--- src/rtl/xor_cipher_pkg.sv ---
// Shared types and helpers for the serial XOR stream cipher.
// XOR_KEY_ROTATE_EN (optional) selects the rolling-key mode in xor_stream_cipher.
package xor_cipher_pkg;

    typedef enum logic [1:0] {
        IDLE      = 2'd0,
        ENCRYPT   = 2'd1,
        SHIFT_OUT = 2'd2
    } state_t;

    // Widest key the rotate helper supports.
    localparam int ROTL_MAX = 256;

    // Counter width able to hold the value n itself (saturating counters).
    function automatic int cnt_w(input int n);
        return $clog2(n + 1);
    endfunction

    // Rotate the low w bits of v left by s (0 <= s < w); bits above w are cleared.
    function automatic logic [ROTL_MAX-1:0] rotl(input logic [ROTL_MAX-1:0] v,
                                                 input int w, input int s);
        logic [ROTL_MAX-1:0] mask;
        mask = (ROTL_MAX'(1) << w) - ROTL_MAX'(1);
        if (s == 0) begin
            return v & mask;
        end
        return ((v << s) | (v >> (w - s))) & mask;
    endfunction

endpackage

--- src/rtl/xor_stream_cipher_piso.sv ---
// Parallel-in serial-out stage: loads W bits, shifts them out MSB first with a valid flag.
module cipher_piso
    import xor_cipher_pkg::*;
#(
    parameter int W = 64
) (
    input  logic         clk,
    input  logic         rst,
    input  logic         i_ena,
    input  logic         i_load,
    input  logic [W-1:0] i_data,
    output logic         o_valid,
    output logic         o_serial,
    output logic         o_last
);
    localparam int CNT_W = cnt_w(W);

    logic [W-1:0]     r_sr;
    logic [CNT_W-1:0] r_cnt;
    logic             r_valid;

    always_ff @(posedge clk) begin
        if (rst) begin
            r_sr    <= '0;
            r_cnt   <= '0;
            r_valid <= 1'b0;
        end else if (i_ena) begin
            if (i_load) begin
                r_sr    <= i_data;
                r_cnt   <= '0;
                r_valid <= 1'b1;
            end else if (r_valid) begin
                r_sr <= r_sr << 1;
                if (o_last) begin
                    r_valid <= 1'b0;
                    r_cnt   <= '0;
                end else begin
                    r_cnt <= r_cnt + CNT_W'(1);
                end
            end
        end
    end

    assign o_valid  = r_valid;
    assign o_serial = r_valid & r_sr[W-1];
    assign o_last   = r_valid && (r_cnt == CNT_W'(W - 1));

endmodule

--- src/rtl/xor_stream_cipher.sv ---
// Serial XOR cipher: key and message share data_in, ciphertext leaves MSB first on dout.
// Define XOR_KEY_ROTATE_EN to rotate the key left by (chunk index mod KEY_SIZE) per chunk.
module xor_stream_cipher
    import xor_cipher_pkg::*;
#(
    parameter int KEY_SIZE = 8,
    parameter int MSG_SIZE = 64
) (
    input  logic clk,
    input  logic rst,
    input  logic ena,
    input  logic data_in,
    input  logic key_load,
    input  logic msg_load,
    output logic key_ready,
    output logic busy,
    output logic dout_valid,
    output logic dout,
    output logic enc_done
);
    localparam int NCHUNK = MSG_SIZE / KEY_SIZE;
    localparam int KCNT_W = cnt_w(KEY_SIZE);
    localparam int MCNT_W = cnt_w(MSG_SIZE);
    localparam int CIDX_W = cnt_w(NCHUNK);
    localparam logic [MSG_SIZE-1:0] CHUNK_MASK = MSG_SIZE'({KEY_SIZE{1'b1}});

    state_t              r_state;
    logic [KEY_SIZE-1:0] r_key;
    logic [KCNT_W-1:0]   r_kcnt;
    logic                r_kl_d;
    logic [MSG_SIZE-1:0] r_msg;
    logic [MCNT_W-1:0]   r_mcnt;
    logic [CIDX_W-1:0]   r_idx;
    logic [MSG_SIZE-1:0] r_ct;
    logic                r_enc_done;

    logic                w_busy;
    logic                w_key_ready;
    logic                w_msg_full;
    logic                w_last_chunk;
    logic                w_piso_load;
    logic                w_piso_last;
    logic [KEY_SIZE-1:0] w_key_i;
    logic [KEY_SIZE-1:0] w_chunk;
    logic [MSG_SIZE-1:0] w_ct_next;
    int                  w_shift;

    assign w_busy       = (r_state != IDLE);
    assign w_key_ready  = (r_kcnt == KCNT_W'(KEY_SIZE));
    assign w_msg_full   = (r_mcnt == MCNT_W'(MSG_SIZE));
    assign w_last_chunk = (r_idx == CIDX_W'(NCHUNK - 1));
    assign w_piso_load  = (r_state == ENCRYPT) && w_last_chunk;

`ifdef XOR_KEY_ROTATE_EN
    assign w_key_i = KEY_SIZE'(rotl(ROTL_MAX'(r_key), KEY_SIZE, int'(r_idx) % KEY_SIZE));
`else
    assign w_key_i = r_key;
`endif

    // Chunk 0 is the most significant KEY_SIZE bits of the message.
    always_comb begin
        w_shift   = MSG_SIZE - KEY_SIZE - int'(r_idx) * KEY_SIZE;
        w_chunk   = KEY_SIZE'(r_msg >> w_shift) ^ w_key_i;
        w_ct_next = (r_ct & ~(CHUNK_MASK << w_shift)) | (MSG_SIZE'(w_chunk) << w_shift);
    end

    // Key loader runs beside the FSM; a rising key_load restarts the key.
    always_ff @(posedge clk) begin
        if (rst) begin
            r_key  <= '0;
            r_kcnt <= '0;
            r_kl_d <= 1'b0;
        end else if (ena) begin
            r_kl_d <= key_load;
            if (key_load && !w_busy) begin
                if (!r_kl_d) begin
                    r_key  <= KEY_SIZE'(data_in);
                    r_kcnt <= KCNT_W'(1);
                end else begin
                    r_key <= {r_key[KEY_SIZE-2:0], data_in};
                    if (!w_key_ready) begin
                        r_kcnt <= r_kcnt + KCNT_W'(1);
                    end
                end
            end
        end
    end

    always_ff @(posedge clk) begin
        if (rst) begin
            r_state    <= IDLE;
            r_msg      <= '0;
            r_mcnt     <= '0;
            r_idx      <= '0;
            r_ct       <= '0;
            r_enc_done <= 1'b0;
        end else if (ena) begin
            r_enc_done <= 1'b0;
            case (r_state)
                IDLE: begin
                    if (msg_load && !key_load && !w_msg_full) begin
                        r_msg  <= {r_msg[MSG_SIZE-2:0], data_in};
                        r_mcnt <= r_mcnt + MCNT_W'(1);
                    end
                    if (w_msg_full && w_key_ready) begin
                        r_state <= ENCRYPT;
                        r_idx   <= '0;
                    end
                end
                ENCRYPT: begin
                    r_ct <= w_ct_next;
                    if (w_last_chunk) begin
                        r_idx   <= '0;
                        r_state <= SHIFT_OUT;
                    end else begin
                        r_idx <= r_idx + CIDX_W'(1);
                    end
                end
                SHIFT_OUT: begin
                    if (w_piso_last) begin
                        r_state    <= IDLE;
                        r_enc_done <= 1'b1;
                        r_mcnt     <= '0;
                    end
                end
                default: r_state <= IDLE;
            endcase
        end
    end

    // dout_valid is a push-only strobe: no back-pressure, one ciphertext bit per enabled cycle.
    cipher_piso #(.W(MSG_SIZE)) u_piso (
        .clk      (clk),
        .rst      (rst),
        .i_ena    (ena),
        .i_load   (w_piso_load),
        .i_data   (w_ct_next),
        .o_valid  (dout_valid),
        .o_serial (dout),
        .o_last   (w_piso_last)
    );

    assign key_ready = w_key_ready;
    assign busy      = w_busy;
    assign enc_done  = r_enc_done;

endmodule
--- config.mk ---
export PLATFORM = ihp-sg13g2
export DESIGN_NAME = xor_stream_cipher
export DESIGN_NICKNAME = d
export VERILOG_FILES = /design/src/rtl/xor_cipher_pkg.sv /design/src/rtl/xor_stream_cipher_piso.sv /design/src/rtl/xor_stream_cipher.sv
export SDC_FILE = /design/constraint.sdc
export NUM_CORES = 1
export LEC_CHECK = 0
export BUFFER_PORTS_ARGS = -buffer_cell sg13g2_buf_1
export CORE_UTILIZATION = 40
export CTS_CLUSTER_SIZE = 7
export DETAILED_ROUTE_END_ITERATION = 10
export PLACE_DENSITY = 0.54
export SETUP_SLACK_MARGIN = 0.15
export SKIP_CTS_REPAIR_TIMING = 1
export SLEW_MARGIN = 30
export SYNTH_ARGS = -nofsm -noshare
export SYNTH_HDL_FRONTEND = slang
export SYNTH_SLANG_ARGS = --single-unit
--- constraint.sdc ---
create_clock -name clk -period 3.86 [get_ports clk]
set_clock_uncertainty 0.1 [all_clocks]
set_input_delay 0.579 -clock clk [delete_from_list [all_inputs] [get_ports clk]]
set_output_delay 0.579 -clock clk [all_outputs]
set_load 0.05 [all_outputs]
After elaboration in Yosys (flattened, before gate mapping)

Cells that the tools add are included.

Input bits: 6
Register bits: 227
Word-level logic and storage cells: 81
Output and inout bits: 5

Eq/ne operators: 11
Bitwise operators: 5
Muxes and demuxes: 23
Add/subtract/negate cells: 5
Reductions and logical operators: 22
Shifts and indexed selects: 3

Operators by type and width:

| cell                    | count |
|---|---|
| $mux W64                | 2 |
| $and A64 B64 Y64        | 1 |
| $not A64 Y64            | 1 |
| $or A64 B64 Y64         | 1 |
| $shl A8 B32 Y64         | 1 |
| $shl A8 B32 Y64 const A | 1 |
| $shr A64 B32 Y8         | 1 |
| $mux W7                 | 5 |
| $mux W4                 | 4 |
| $add A7 B1 Y7 const B   | 2 |
| $pmux W7 S2             | 1 |
| $reduce_and A3 Y1       | 3 |
| $add A4 B1 Y4 const B   | 2 |
| $mux W8                 | 1 |
| $ne A2 B2 Y1 const B    | 4 |
| $pmux W4 S2             | 1 |
| $reduce_and A4 Y1       | 2 |
| $reduce_bool A2 Y1      | 4 |
| $sub A6 B7 Y8 const A   | 1 |
| $xor A8 B8 Y8           | 1 |
| $eq A7 B6 Y1 const B    | 1 |
| $eq A7 B7 Y1 const B    | 1 |
| $logic_and A1 B1 Y1     | 6 |
| $mux W2                 | 3 |
| 11 further kinds        | 19 |

Depth between registers and ports, before layout

Gate-level depths: netlist of run 1.

Depth after elaboration: 6
Mapped depth: 10
Gate-level depth less buffers: 5

Cells and area by module

A second synthesis of run 1 with hierarchy kept.

Cell total of the unflattened synthesis: 1,308
Area, all modules: 22,104.6 um2

By module, submodules not included:

| module            | seq. area each (um2) | area an instance (um2) | cells each | times used |
|---|---|---|---|---|
| xor_stream_cipher | 7,593.3              | 15,019.4               | 909        | 1 |
| cipher_piso       | 3,527.2              | 7,085.2                | 399        | 1 |

Worst setup path before layout of run 1

OpenSTA, ideal clock, no wires.

Path kind: in2reg
From: input ena
To: register u_piso.r_sr[54]
Setup time: 0.124 ns
Slack: 2.303 ns
Path buffers: 4
Arrival time: 1.334 ns
Stages: 9
Data required time: 3.636 ns
Cell sequence: buf_8 -> nor2b_2 -> nand4_1 -> buf_2 -> buf_8 -> buf_4 -> and3_1 -> a221oi_1 -> nor2_1

Cells in the longest elaborated chain, start to end: 1

Ends and longest elaborated chain:

| element                            | line                         | text |
|---|---|---|
| start, declared                    | xor_stream_cipher.sv:11      | `input logic ena,` |
| $reduce_and A2 Y1 (no source line) | -                            |  |
| end signal, assigned               | xor_stream_cipher_piso.sv:29 | `r_sr <= i_data;` |
| end signal, assigned               | xor_stream_cipher_piso.sv:33 | `r_sr <= r_sr << 1;` |
| end, declared                      | xor_stream_cipher_piso.sv:18 | `logic [W-1:0] r_sr;` |

Every way passes these cells.
A chain may end at the register's enable or synchronous reset.

Final worst setup path of run 1

From: register r_idx[0]
To: register r_ct[18]

Cells in the longest elaborated chain, start to end: 5
Elaborated cells between the ends (all ways): 8
Classes of those cells: add/sub (1); shift (3); bitwise (4)

Ends and longest elaborated chain:

| element                                                    | line                                             | text |
|---|---|---|
| start, declared                                            | xor_stream_cipher.sv:33                          | `logic [CIDX_W-1:0] r_idx;` |
| start signal, assigned                                     | xor_stream_cipher.sv:116                         | `r_idx <= r_idx + CIDX_W'(1);` |
| $sub A6 B7 Y8 *                                            | xor_stream_cipher.sv:62                          | `w_shift = MSG_SIZE - KEY_SIZE - int'(r_idx) * KEY_SIZE;` |
| $shr A64 B32 Y8 / $shl A8 B32 Y64 (equally long branches)  | xor_stream_cipher.sv:63, xor_stream_cipher.sv:64 |  |
| $xor A8 B8 Y8 / $not A64 Y64 (equally long branches)       | xor_stream_cipher.sv:63, xor_stream_cipher.sv:64 |  |
| $shl A8 B32 Y64 / $and A64 B64 Y64 (equally long branches) | xor_stream_cipher.sv:64                          | `w_ct_next = (r_ct & ~(CHUNK_MASK << w_shift)) \| (MSG_SIZE'(w_chunk) << w_shift);` |
| $or A64 B64 Y64 *                                          | xor_stream_cipher.sv:64                          |  |
| end signal, assigned                                       | xor_stream_cipher.sv:111                         | `r_ct <= w_ct_next;` |
| end, declared                                              | xor_stream_cipher.sv:34                          | `logic [MSG_SIZE-1:0] r_ct;` |

Every way passes the cells marked *; elsewhere a longest branch is shown, timed or not.

==> flow_metrics.py, run 1 <==
metrics = {
    "logic_synthesis": {
        "syn_inst": 1157,
        "synth_seq_cells": 219,
        "ys.flop_type": "dfrbpq_1",
        "yosys.area.top_type": "dfrbpq_1",
        "synth_cell_types": 36,
        "yosys_warnings": 1,
        "avgSynthCellArea_um2": 18.1,
        "yosysSeqAreaShare": 0.513,
        "synth.area.top_cells": "dfrbpq_1 51%, nand2_1 8.8%, a21oi_1 6.2%",
        "syn-cell-area_um2": 20900,
        "synth.top_cell.area_share": 0.513,
    },
    "flow_run": {
        "cap_violations": 0,
    },
    "pwr": {
        "netSwitchingFraction": 0.146,
        "p_clk_frac": 0.400,
        "finalPower_mw": 5.27,
        "p_int_mw": 4.50,
        "p_sw_mw": 0.767,
        "vdd_drop_max_v": 0.00796,
        "p_leak_nw": 1850,
        "powerDensity_nw_per_um2": 222,
        "seq_power_share": 0.585,
        "p_comb_frac": 0.015,
    },
    "drt": {
        "wl_metal2_um": 20500,
        "avgViaCountPerCell": 5.92,
        "num_vias": 8509,
        "drt-total-wl_um": 36900,
        "routedWlPerCell_um": 25.7,
        "route.metal4.wl_um": 347,
        "drt_iter0_markers": 440,
        "dr.pass1.iters": 4,
        "detail-route-antenna-nets": 0,
        "wl_metal3_um": 16000,
        "route.detailed.drc": 0,
    },
    "timing": {
        "drv_fanout": 0,
        "finalSetupViolations": 0,
        "worst-slew-pin-transition_ns": 0.764,
        "timing.final.crit_share": 0.551,
        "slew_headroom": 0.695,
        "drv_slew": 0,
        "grt_setup_unrepaired": "false",
        "fin_crit_ns": 2.13,
        "final.setup.tns_ns": 0,
        "hold_viol": 0,
        "fmax_mhz": 470,
    },
    "global_routing": {
        "grt_pass1_vias": 9152,
        "antenna_found_initial": 0,
        "grt_max_degree": 9,
        "grt_pass1_wl_um": 59900,
        "grt_overflow_total": 0,
        "track_usage": 0.0717,
    },
    "floorplanning": {
        "core.rowCount": 60,
        "die_w_um": 264,
        "nWellTaps": 0,
        "io-pin-count": 11,
        "dieArea_um2": 69500,
        "coreArea_um2": 51700,
        "die_h_um": 264,
        "initial_core_util": 0.404,
    },
    "place": {
        "portBuffers": 10,
        "dp_cells": 1395,
        "post-dp-hpwl_um": 27500,
        "place.gp.congestion": 0.439,
    },
    "hold_path": {
        "holdPathStages": 2,
        "hold_end": "u_piso.r_cnt[6]$_SDFFE_PP0P_",
        "min_from": "u_piso.r_cnt[6]$_SDFFE_PP0P_",
        "hold_class": "reg -> reg",
    },
    "setup_path": {
        "r2r_start": "r_idx[0]$_SDFFE_PP0P_",
        "cp_max_fo": 8,
        "critPathArrivalTime_ns": 2.18,
        "startpoint_type": "flip-flop",
        "endpoint_kind": "flip-flop",
        "required_ns": 3.91,
        "reg2regPathDepth": 7,
        "reg2reg_to": "r_ct[18]$_SDFFE_PP0P_",
        "rrSetupSlack_ns": 1.73,
        "worstSetupPathType": "reg -> reg",
    },
    "cells_and_area": {
        "nNetsFinal": 1444,
        "fin_cells": 1437,
        "utilization": 0.459,
        "drive_gt1_frac": 0.0501,
        "n_antenna_cell": 0,
        "area_delta_synth_final_pct": 13.4,
        "fill_cells": 3086,
    },
    "clock_network": {
        "cts.path.max_buffers": 3,
        "cts_tree": "built",
        "cts_buffers": 41,
        "cts_max_level": 3,
        "clk_pin_slew_ns": 0.02,
        "clk_latency_ns": 0.29,
        "cts-root-buf": "buf_8",
        "clock_sinks": 219,
    },
    "outcome": {
        "status": "finished clean",
    },
}
## cell usage after synthesis, drive strengths merged (19+ instances only)
cell type	number
buf	109
dfrbpq	219
nand3	29
mux4	30
a21oi	142
nor3	19
nor2	92
a221oi	56
nand2	265
and3	56
o21ai	26
mux2	20
## cell type report
type | count | area [µm²] | area share
clock buffer | 42 | 1710 | 0.0721
inverter | 6 | 32.7 | 0.00138
multi-input combinational | 822 | 8720 | 0.368
sequential | 219 | 10700 | 0.452
tie | 219 | 1590 | 0.0670
timing repair buffer | 129 | 936 | 0.0395
## state kept, by name, indices dropped and copies added, names as in the netlist
name / count
enc_done: 1
r_state: 2
u_piso.r_cnt: 7
r_key: 8
r_kl_d: 1
r_mcnt: 7
r_idx: 4
r_msg: 64
u_piso.r_sr: 64
r_kcnt: 4
r_ct: 56
u_piso.o_valid: 1
## logic make-up after synthesis
group,share of synthesized area
simple gates,0.217
compound gates,0.113
flops,0.513
buf+inv,0.0697
mux,0.0720
xor+xnor,0.0146
other cells,0.000347
## metal layers
metal   up-vias  global-route usage  part of all wire
Metal2     3860               0.179              0.56
Metal5        -                   0                 0
Metal4        0                   0            0.0094
Metal3       70               0.114              0.43
Metal1     4579                   -                 -
## stage by stage
| step | cell area, µm² | hold WS, ns | worst slack (ns) |
|---|---|---|---|
| floorplan | 22500 | 0.153 | 2.30 |
| global placement | 22000 | 0.171 | 1.50 |
| detailed placement | 22000 | 0.166 | 1.47 |
| CTS | 23700 | 0.172 | 1.66 |
| global route | 23700 | 0.190 | 1.53 |
| finish | 23700 | 0.172 | 1.73 |
## power groups by stage
stage                     combinational (mW)  sequential (mW)  clock (mW)
after floorplan                       0.0680             3.10           0
after global placement                0.0771             3.11           0
after detailed placement              0.0767             3.11           0
after CTS                             0.0770             3.08        2.15
after global routing                  0.0919             3.08        2.23
final                                 0.0788             3.08        2.11
## worst max path at each step
stage,to,cells past startpoint,slack (ns),startpoint
floorplan,u_piso.r_sr[54]$_SDFFE_PP0P_,9,2.30,ena
global placement,u_piso.r_sr[22]$_SDFFE_PP0P_,8,1.50,ena
detailed placement,u_piso.r_sr[20]$_SDFFE_PP0P_,8,1.47,ena
CTS,r_ct[18]$_SDFFE_PP0P_,7,1.66,r_idx[0]$_SDFFE_PP0P_
global route,r_ct[50]$_SDFFE_PP0P_,7,1.53,r_idx[0]$_SDFFE_PP0P_
finish,r_ct[18]$_SDFFE_PP0P_,7,1.73,r_idx[0]$_SDFFE_PP0P_
## layout by cell type (no fill, tap or decap), drive strengths merged
cell / n
buf: 171
nor3: 19
nand3: 29
inv: 6
xor2: 17
nand2b: 10
nand3b: 4
mux4: 30
nor2: 92
a221oi: 56
nor2b: 9
a21oi: 142
mux2: 20
and3: 56
tiehi: 219
dfrbpq: 219
or3: 2
nand2: 265
nand4: 6
xnor2: 4
and2: 16
a22oi: 3
or2: 6
nor4: 5
and4: 5
o21ai: 26
## worst max-delay path, stage by stage (launching register included)
cell	delay, ns
dfrbpq_1	0.20
buf_1	0.23
buf_1	0.33
buf_1	0.30
mux2_1	0.23
xor2_1	0.37
nand2_1	0.12
a21oi_1	0.11
(Power assumes the default switching activity.)
==> run 2: changes to the inputs <==
==> constraint.sdc (replaced) <==
create_clock -name clk -period 2.2 [get_ports clk]
set_clock_uncertainty 0.1 [all_clocks]
set_input_delay 0.33 -clock clk [delete_from_list [all_inputs] [get_ports clk]]
set_output_delay 0.33 -clock clk [all_outputs]
set_load 0.05 [all_outputs]
==> run 2 against run 1 <==
Register-to-register slack worse by 1.3 ns. Routed wire length increased by 1.9%. Critical path depth did not move. Count of clock-buffer cells in the layout is the same. Power is 76% higher. Combinational power increased by 85%. Cell area increased by 1.2%. Largest cell class unchanged.
==> flow_metrics.py, run 2 (synthesis results as in run 1) <==
metrics = {
    "cells_and_area": {
        "drive_gt1_frac": 0.0594,
        "fin_area_um2": 24000,
        "mostFrequentLayoutCell": "nand2_1",
        "n_antenna_cell": 0,
        "area_delta_synth_final_pct": 14.7,
        "reg_top3": "r_msg (64), u_piso.r_sr (64), r_ct (56)",
        "final_cell_mix": "254 x nand2_1, 219 x dfrbpq_1, 219 x tiehi, 142 x a21oi_1, 142 x buf_1",
        "nNetsFinal": 1472,
        "fill_cells": 3079,
    },
    "pwr": {
        "p_leak_nw": 1830,
        "powerDensity_nw_per_um2": 386,
        "vdd_drop_max_v": 0.0117,
        "finalPower_mw": 9.26,
    },
    "clock_network": {
        "cts-root-buf": "buf_8",
        "cts_buffers": 41,
        "cts.path.max_buffers": 3,
        "clk_pin_slew_ns": 0.03,
        "clock_sinks": 219,
        "cts_tree": "built",
        "clk_latency_ns": 0.29,
        "cts_max_level": 3,
    },
    "floorplanning": {
        "coreArea_um2": 51700,
        "nWellTaps": 0,
        "core.rowCount": 60,
        "io-pin-count": 11,
        "dieArea_um2": 69500,
        "initial_core_util": 0.404,
        "die_w_um": 264,
        "die_h_um": 264,
    },
    "global_routing": {
        "grt_max_degree": 9,
        "grt_overflow_total": 0,
        "grt_pass1_wl_um": 60200,
        "grt_pass1_vias": 8942,
        "track_usage": 0.0730,
        "antenna_found_initial": 0,
    },
    "drt": {
        "drt-total-wl_um": 37600,
        "routedWlPerCell_um": 25.6,
        "route.detailed.drc": 0,
        "drt_iter0_markers": 439,
        "detail-route-antenna-nets": 0,
        "avgViaCountPerCell": 5.85,
        "dr.pass1.iters": 4,
        "num_vias": 8568,
    },
    "timing": {
        "drv_fanout": 0,
        "grt_setup_unrepaired": "false",
        "slew_headroom": 0.848,
        "fin_crit_ns": 1.75,
        "timing.final.crit_share": 0.794,
        "finalSetupViolations": 0,
        "hold_viol": 0,
        "drv_slew": 0,
        "worst-slew-pin-transition_ns": 0.380,
        "fmax_mhz": 572,
        "final.setup.tns_ns": 0,
    },
    "setup_path": {
        "endpoint_kind": "flip-flop",
        "cp_common_cell": "buf_1",
        "cpMaxStageDelayCell": "mux4_1",
        "cp_cell_sequence": "buf_1 > mux4_1 > mux2_1 > xor2_1 > buf_1 > nand2_1 > a21oi_1",
        "required_ns": 2.26,
        "worstSetupPathType": "reg -> reg",
        "critPathArrivalTime_ns": 1.81,
        "startpoint_type": "flip-flop",
        "cp_max_fo": 7,
        "slowest_delay_ns": 0.29,
    },
    "place": {
        "place.gp.congestion": 0.440,
        "post-dp-hpwl_um": 28500,
        "post_dp_cell_area_um2": 22300,
        "portBuffers": 10,
    },
    "outcome": {
        "status": "finished clean",
    },
    "flow_run": {
        "cap_violations": 0,
    },
    "hold_path": {
        "hold_class": "in -> reg",
    },
}
run 2: changes by cell type in the layout (fill, tap and decap cells not counted), sizes merged:
cell  delta
buf     +28
run 2: layer usage:
layer | GRT usage | share of wire | vias to the layer above | wire [µm]
Metal1 | - | - | 4649 | -
Metal2 | 0.185 | 0.54 | 3820 | 20300
Metal3 | 0.114 | 0.43 | 99 | 16300
Metal4 | 0.000434 | 0.025 | 0 | 944
Metal5 | 0 | 0 | - | 0
run 2: final timing paths:
check / start / end / depth (start not counted) / slack (ns)
setup / recovery: r_idx[1]$_SDFFE_PP0P_ / u_piso.r_sr[6]$_SDFFE_PP0P_ / 7 / 0.45
hold / removal: key_load / r_kl_d$_SDFFE_PP0P_ / 3 / 0.15
setup reg to reg: r_idx[1]$_SDFFE_PP0P_ / u_piso.r_sr[6]$_SDFFE_PP0P_ / 7 / 0.45
hold reg to reg: u_piso.r_cnt[6]$_SDFFE_PP0P_ / u_piso.r_cnt[6]$_SDFFE_PP0P_ / 2 / 0.17
run 2: stage by stage:
| step | worst slack [ns] | instances | util | hold WS (ns) |
|---|---|---|---|---|
| 5_1_grt | 0.313 | 1465 | 0.464 | 0.116 |
| 6_report | 0.453 | 1465 | 0.464 | 0.155 |
| 3_5_place_dp | 0.297 | 1423 | 0.431 | 0.167 |
| 2_1_floorplan | 0.813 | 1375 | - | 0.153 |
| 4_1_cts | 0.454 | 1465 | 0.464 | 0.125 |
| 3_3_place_gp | 0.384 | 1423 | 0.431 | 0.167 |
run 2: where the power goes:
group	internal (mW)	switching [mW]
logic	0.0279	0.118
clock network	2.47	1.23
registers	5.40	0.00487
total	7.90	1.35
run 2: area by class of cell:
| class | count | area (µm²) | share of cell area |
|---|---|---|---|
| timing repair buffer | 157 | 1210 | 0.0505 |
| inverter | 6 | 32.7 | 0.00136 |
| clock buffer | 42 | 1710 | 0.0713 |
| multi-input combinational | 822 | 8720 | 0.363 |
| tie | 219 | 1590 | 0.0663 |
| sequential | 219 | 10700 | 0.447 |
run 2: critical path, delay by kind of cell (launching register included):
kind            cells  cell delay [ns]
compound gates      1             0.09
xor+xnor            1             0.10
buf+inv             2             0.52
flops               1             0.28
mux                 2             0.43
simple gates        1             0.09
==> run 3: changes to the inputs <==
==> constraint.sdc (replaced) <==
create_clock -name clk -period 1.7 [get_ports clk]
set_clock_uncertainty 0.1 [all_clocks]
set_input_delay 0.255 -clock clk [delete_from_list [all_inputs] [get_ports clk]]
set_output_delay 0.255 -clock clk [all_outputs]
set_load 0.05 [all_outputs]
==> run 3 against run 2 <==
Utilization is 1.3 points higher. Register-to-register slack got worse by 0.22 ns. Maximum frequency increased by 19%. Cell area is 2.7% higher. Final cell count rose by 1.5%. Clock power up 30%. Non-clock buffer count grew 22. Routed wire length increased by 0.46%. Highest routed layer unchanged. Via count is 0.86% higher.
==> flow_metrics.py, run 3 (synthesis results as in run 1) <==
metrics = {
    "place": {
        "post-dp-hpwl_um": 28500,
        "place_ws_ns": 0.0680,
        "place.gp.congestion": 0.441,
        "post_dp_cell_area_um2": 22700,
        "portBuffers": 10,
    },
    "floorplanning": {
        "dieArea_um2": 69500,
        "coreArea_um2": 51700,
        "die_h_um": 264,
        "initial_core_util": 0.404,
        "die_w_um": 264,
        "nWellTaps": 0,
        "core.rowCount": 60,
        "io-pin-count": 11,
    },
    "drt": {
        "dr.pass1.iters": 5,
        "wl_metal2_um": 20900,
        "avgViaCountPerCell": 5.81,
        "detail-route-antenna-nets": 0,
        "route.metal4.wl_um": 599,
        "dr.max_layer_used": "Metal4",
        "wl_metal3_um": 16300,
        "route.detailed.drc": 0,
        "drt_iter0_markers": 368,
        "drt-total-wl_um": 37800,
        "num_vias": 8642,
        "routedWlPerCell_um": 25.4,
    },
    "setup_path": {
        "critPathArrivalTime_ns": 1.53,
        "required_ns": 1.76,
        "cp_max_fo": 7,
        "worstSetupPathType": "reg -> reg",
        "startpoint_type": "flip-flop",
        "endpoint_kind": "flip-flop",
    },
    "clock_network": {
        "clk_latency_ns": 0.29,
        "clock_sinks": 219,
        "clk_pin_slew_ns": 0.03,
        "cts-root-buf": "buf_8",
        "cts.path.max_buffers": 3,
        "cts_max_level": 3,
        "cts_tree": "built",
        "cts_buffers": 41,
    },
    "cells_and_area": {
        "n_antenna_cell": 0,
        "area_delta_synth_final_pct": 17.9,
        "drive_gt1_frac": 0.0915,
        "fin_area_um2": 24600,
        "nNetsFinal": 1494,
        "mostFrequentLayoutCell": "nand2_1",
        "reg_top3": "r_msg (64), u_piso.r_sr (64), r_ct (56)",
        "final_cell_mix": "254 x nand2_1, 219 x tiehi, 218 x dfrbpq_1, 142 x a21oi_1, 118 x buf_1",
    },
    "pwr": {
        "powerDensity_nw_per_um2": 488,
        "p_clk_frac": 0.400,
        "p_leak_nw": 1810,
        "vdd_drop_max_v": 0.0166,
        "p_int_mw": 10.2,
        "p_sw_mw": 1.77,
        "seq_power_share": 0.582,
        "p_comb_frac": 0.018,
        "netSwitchingFraction": 0.147,
    },
    "timing": {
        "grt_setup_unrepaired": "true",
        "hold_viol": 0,
        "slew_headroom": 0.875,
        "final.setup.tns_ns": 0,
        "fin_crit_ns": 1.47,
        "fmax_mhz": 682,
        "worst-slew-pin-transition_ns": 0.313,
        "finalWorstSetupSlack_ns": 0.234,
        "finalSetupViolations": 0,
        "drv_fanout": 0,
        "drv_slew": 0,
        "timing.final.crit_share": 0.862,
    },
    "outcome": {
        "status": "finished clean",
    },
    "global_routing": {
        "grt_pass1_vias": 8971,
        "antenna_found_initial": 0,
        "grt_max_degree": 9,
        "grt_pass1_wl_um": 59700,
        "grt_overflow_total": 0,
        "track_usage": 0.0723,
    },
    "flow_run": {
        "cap_violations": 0,
    },
    "hold_path": {
        "hold_class": "in -> reg",
    },
}
[run 3: worst paths after layout]
| path | from | end | depth (start not counted) | slack (ns) |
|---|---|---|---|---|
| setup / recovery | r_idx[1]$_SDFFE_PP0P_ | u_piso.r_sr[2]$_SDFFE_PP0P_ | 8 | 0.23 |
| hold / removal | key_load | r_kl_d$_SDFFE_PP0P_ | 3 | 0.08 |
| setup reg to reg | r_idx[1]$_SDFFE_PP0P_ | u_piso.r_sr[2]$_SDFFE_PP0P_ | 8 | 0.23 |
| hold reg to reg | u_piso.r_cnt[6]$_SDFFE_PP0P_ | u_piso.r_cnt[6]$_SDFFE_PP0P_ | 2 | 0.18 |
[run 3: power groups by stage]
stage | clock network [mW] | registers [mW] | logic [mW]
6_report | 4.81 | 7.00 | 0.213
5_1_grt | 5.07 | 6.99 | 0.244
4_1_cts | 4.88 | 7.00 | 0.202
3_5_place_dp | 0 | 7.05 | 0.201
3_3_place_gp | 0 | 7.05 | 0.202
2_1_floorplan | 0 | 7.05 | 0.154
[run 3: area by class of cell]
type / count / area [µm²]
timing repair buffer: 179 / 1860
sequential: 219 / 10700
clock buffer: 42 / 1710
tie: 219 / 1590
fill: 3002 / 27100
multi-input combinational: 822 / 8720
inverter: 6 / 32.7
[run 3: routing by layer]
| layer | global-route usage | up-vias |
|---|---|---|
| Metal5 | 0 | - |
| Metal4 | 0 | 0 |
| Metal3 | 0.114 | 103 |
| Metal2 | 0.181 | 3846 |
| Metal1 | - | 4693 |
[run 3: critical path: stages (launching register included)]
cell and delay [ns]:
dfrbpq_1 0.21, buf_8 0.11, buf_4 0.14, mux4_1 0.25
mux2_1 0.13, xor2_1 0.10, buf_4 0.16, nand2_1 0.06
a21oi_1 0.07
[run 3: per-stage QoR]
stage	util	hold WS [ns]	std cells	power, mW
floorplan	-	0.153	1375	7.20
global placement	0.439	0.166	1433	7.25
detailed placement	0.439	0.174	1433	7.25
CTS	0.472	0.0542	1475	12.1
global route	0.477	0.0612	1487	12.3
finish	0.477	0.0840	1487	12.0
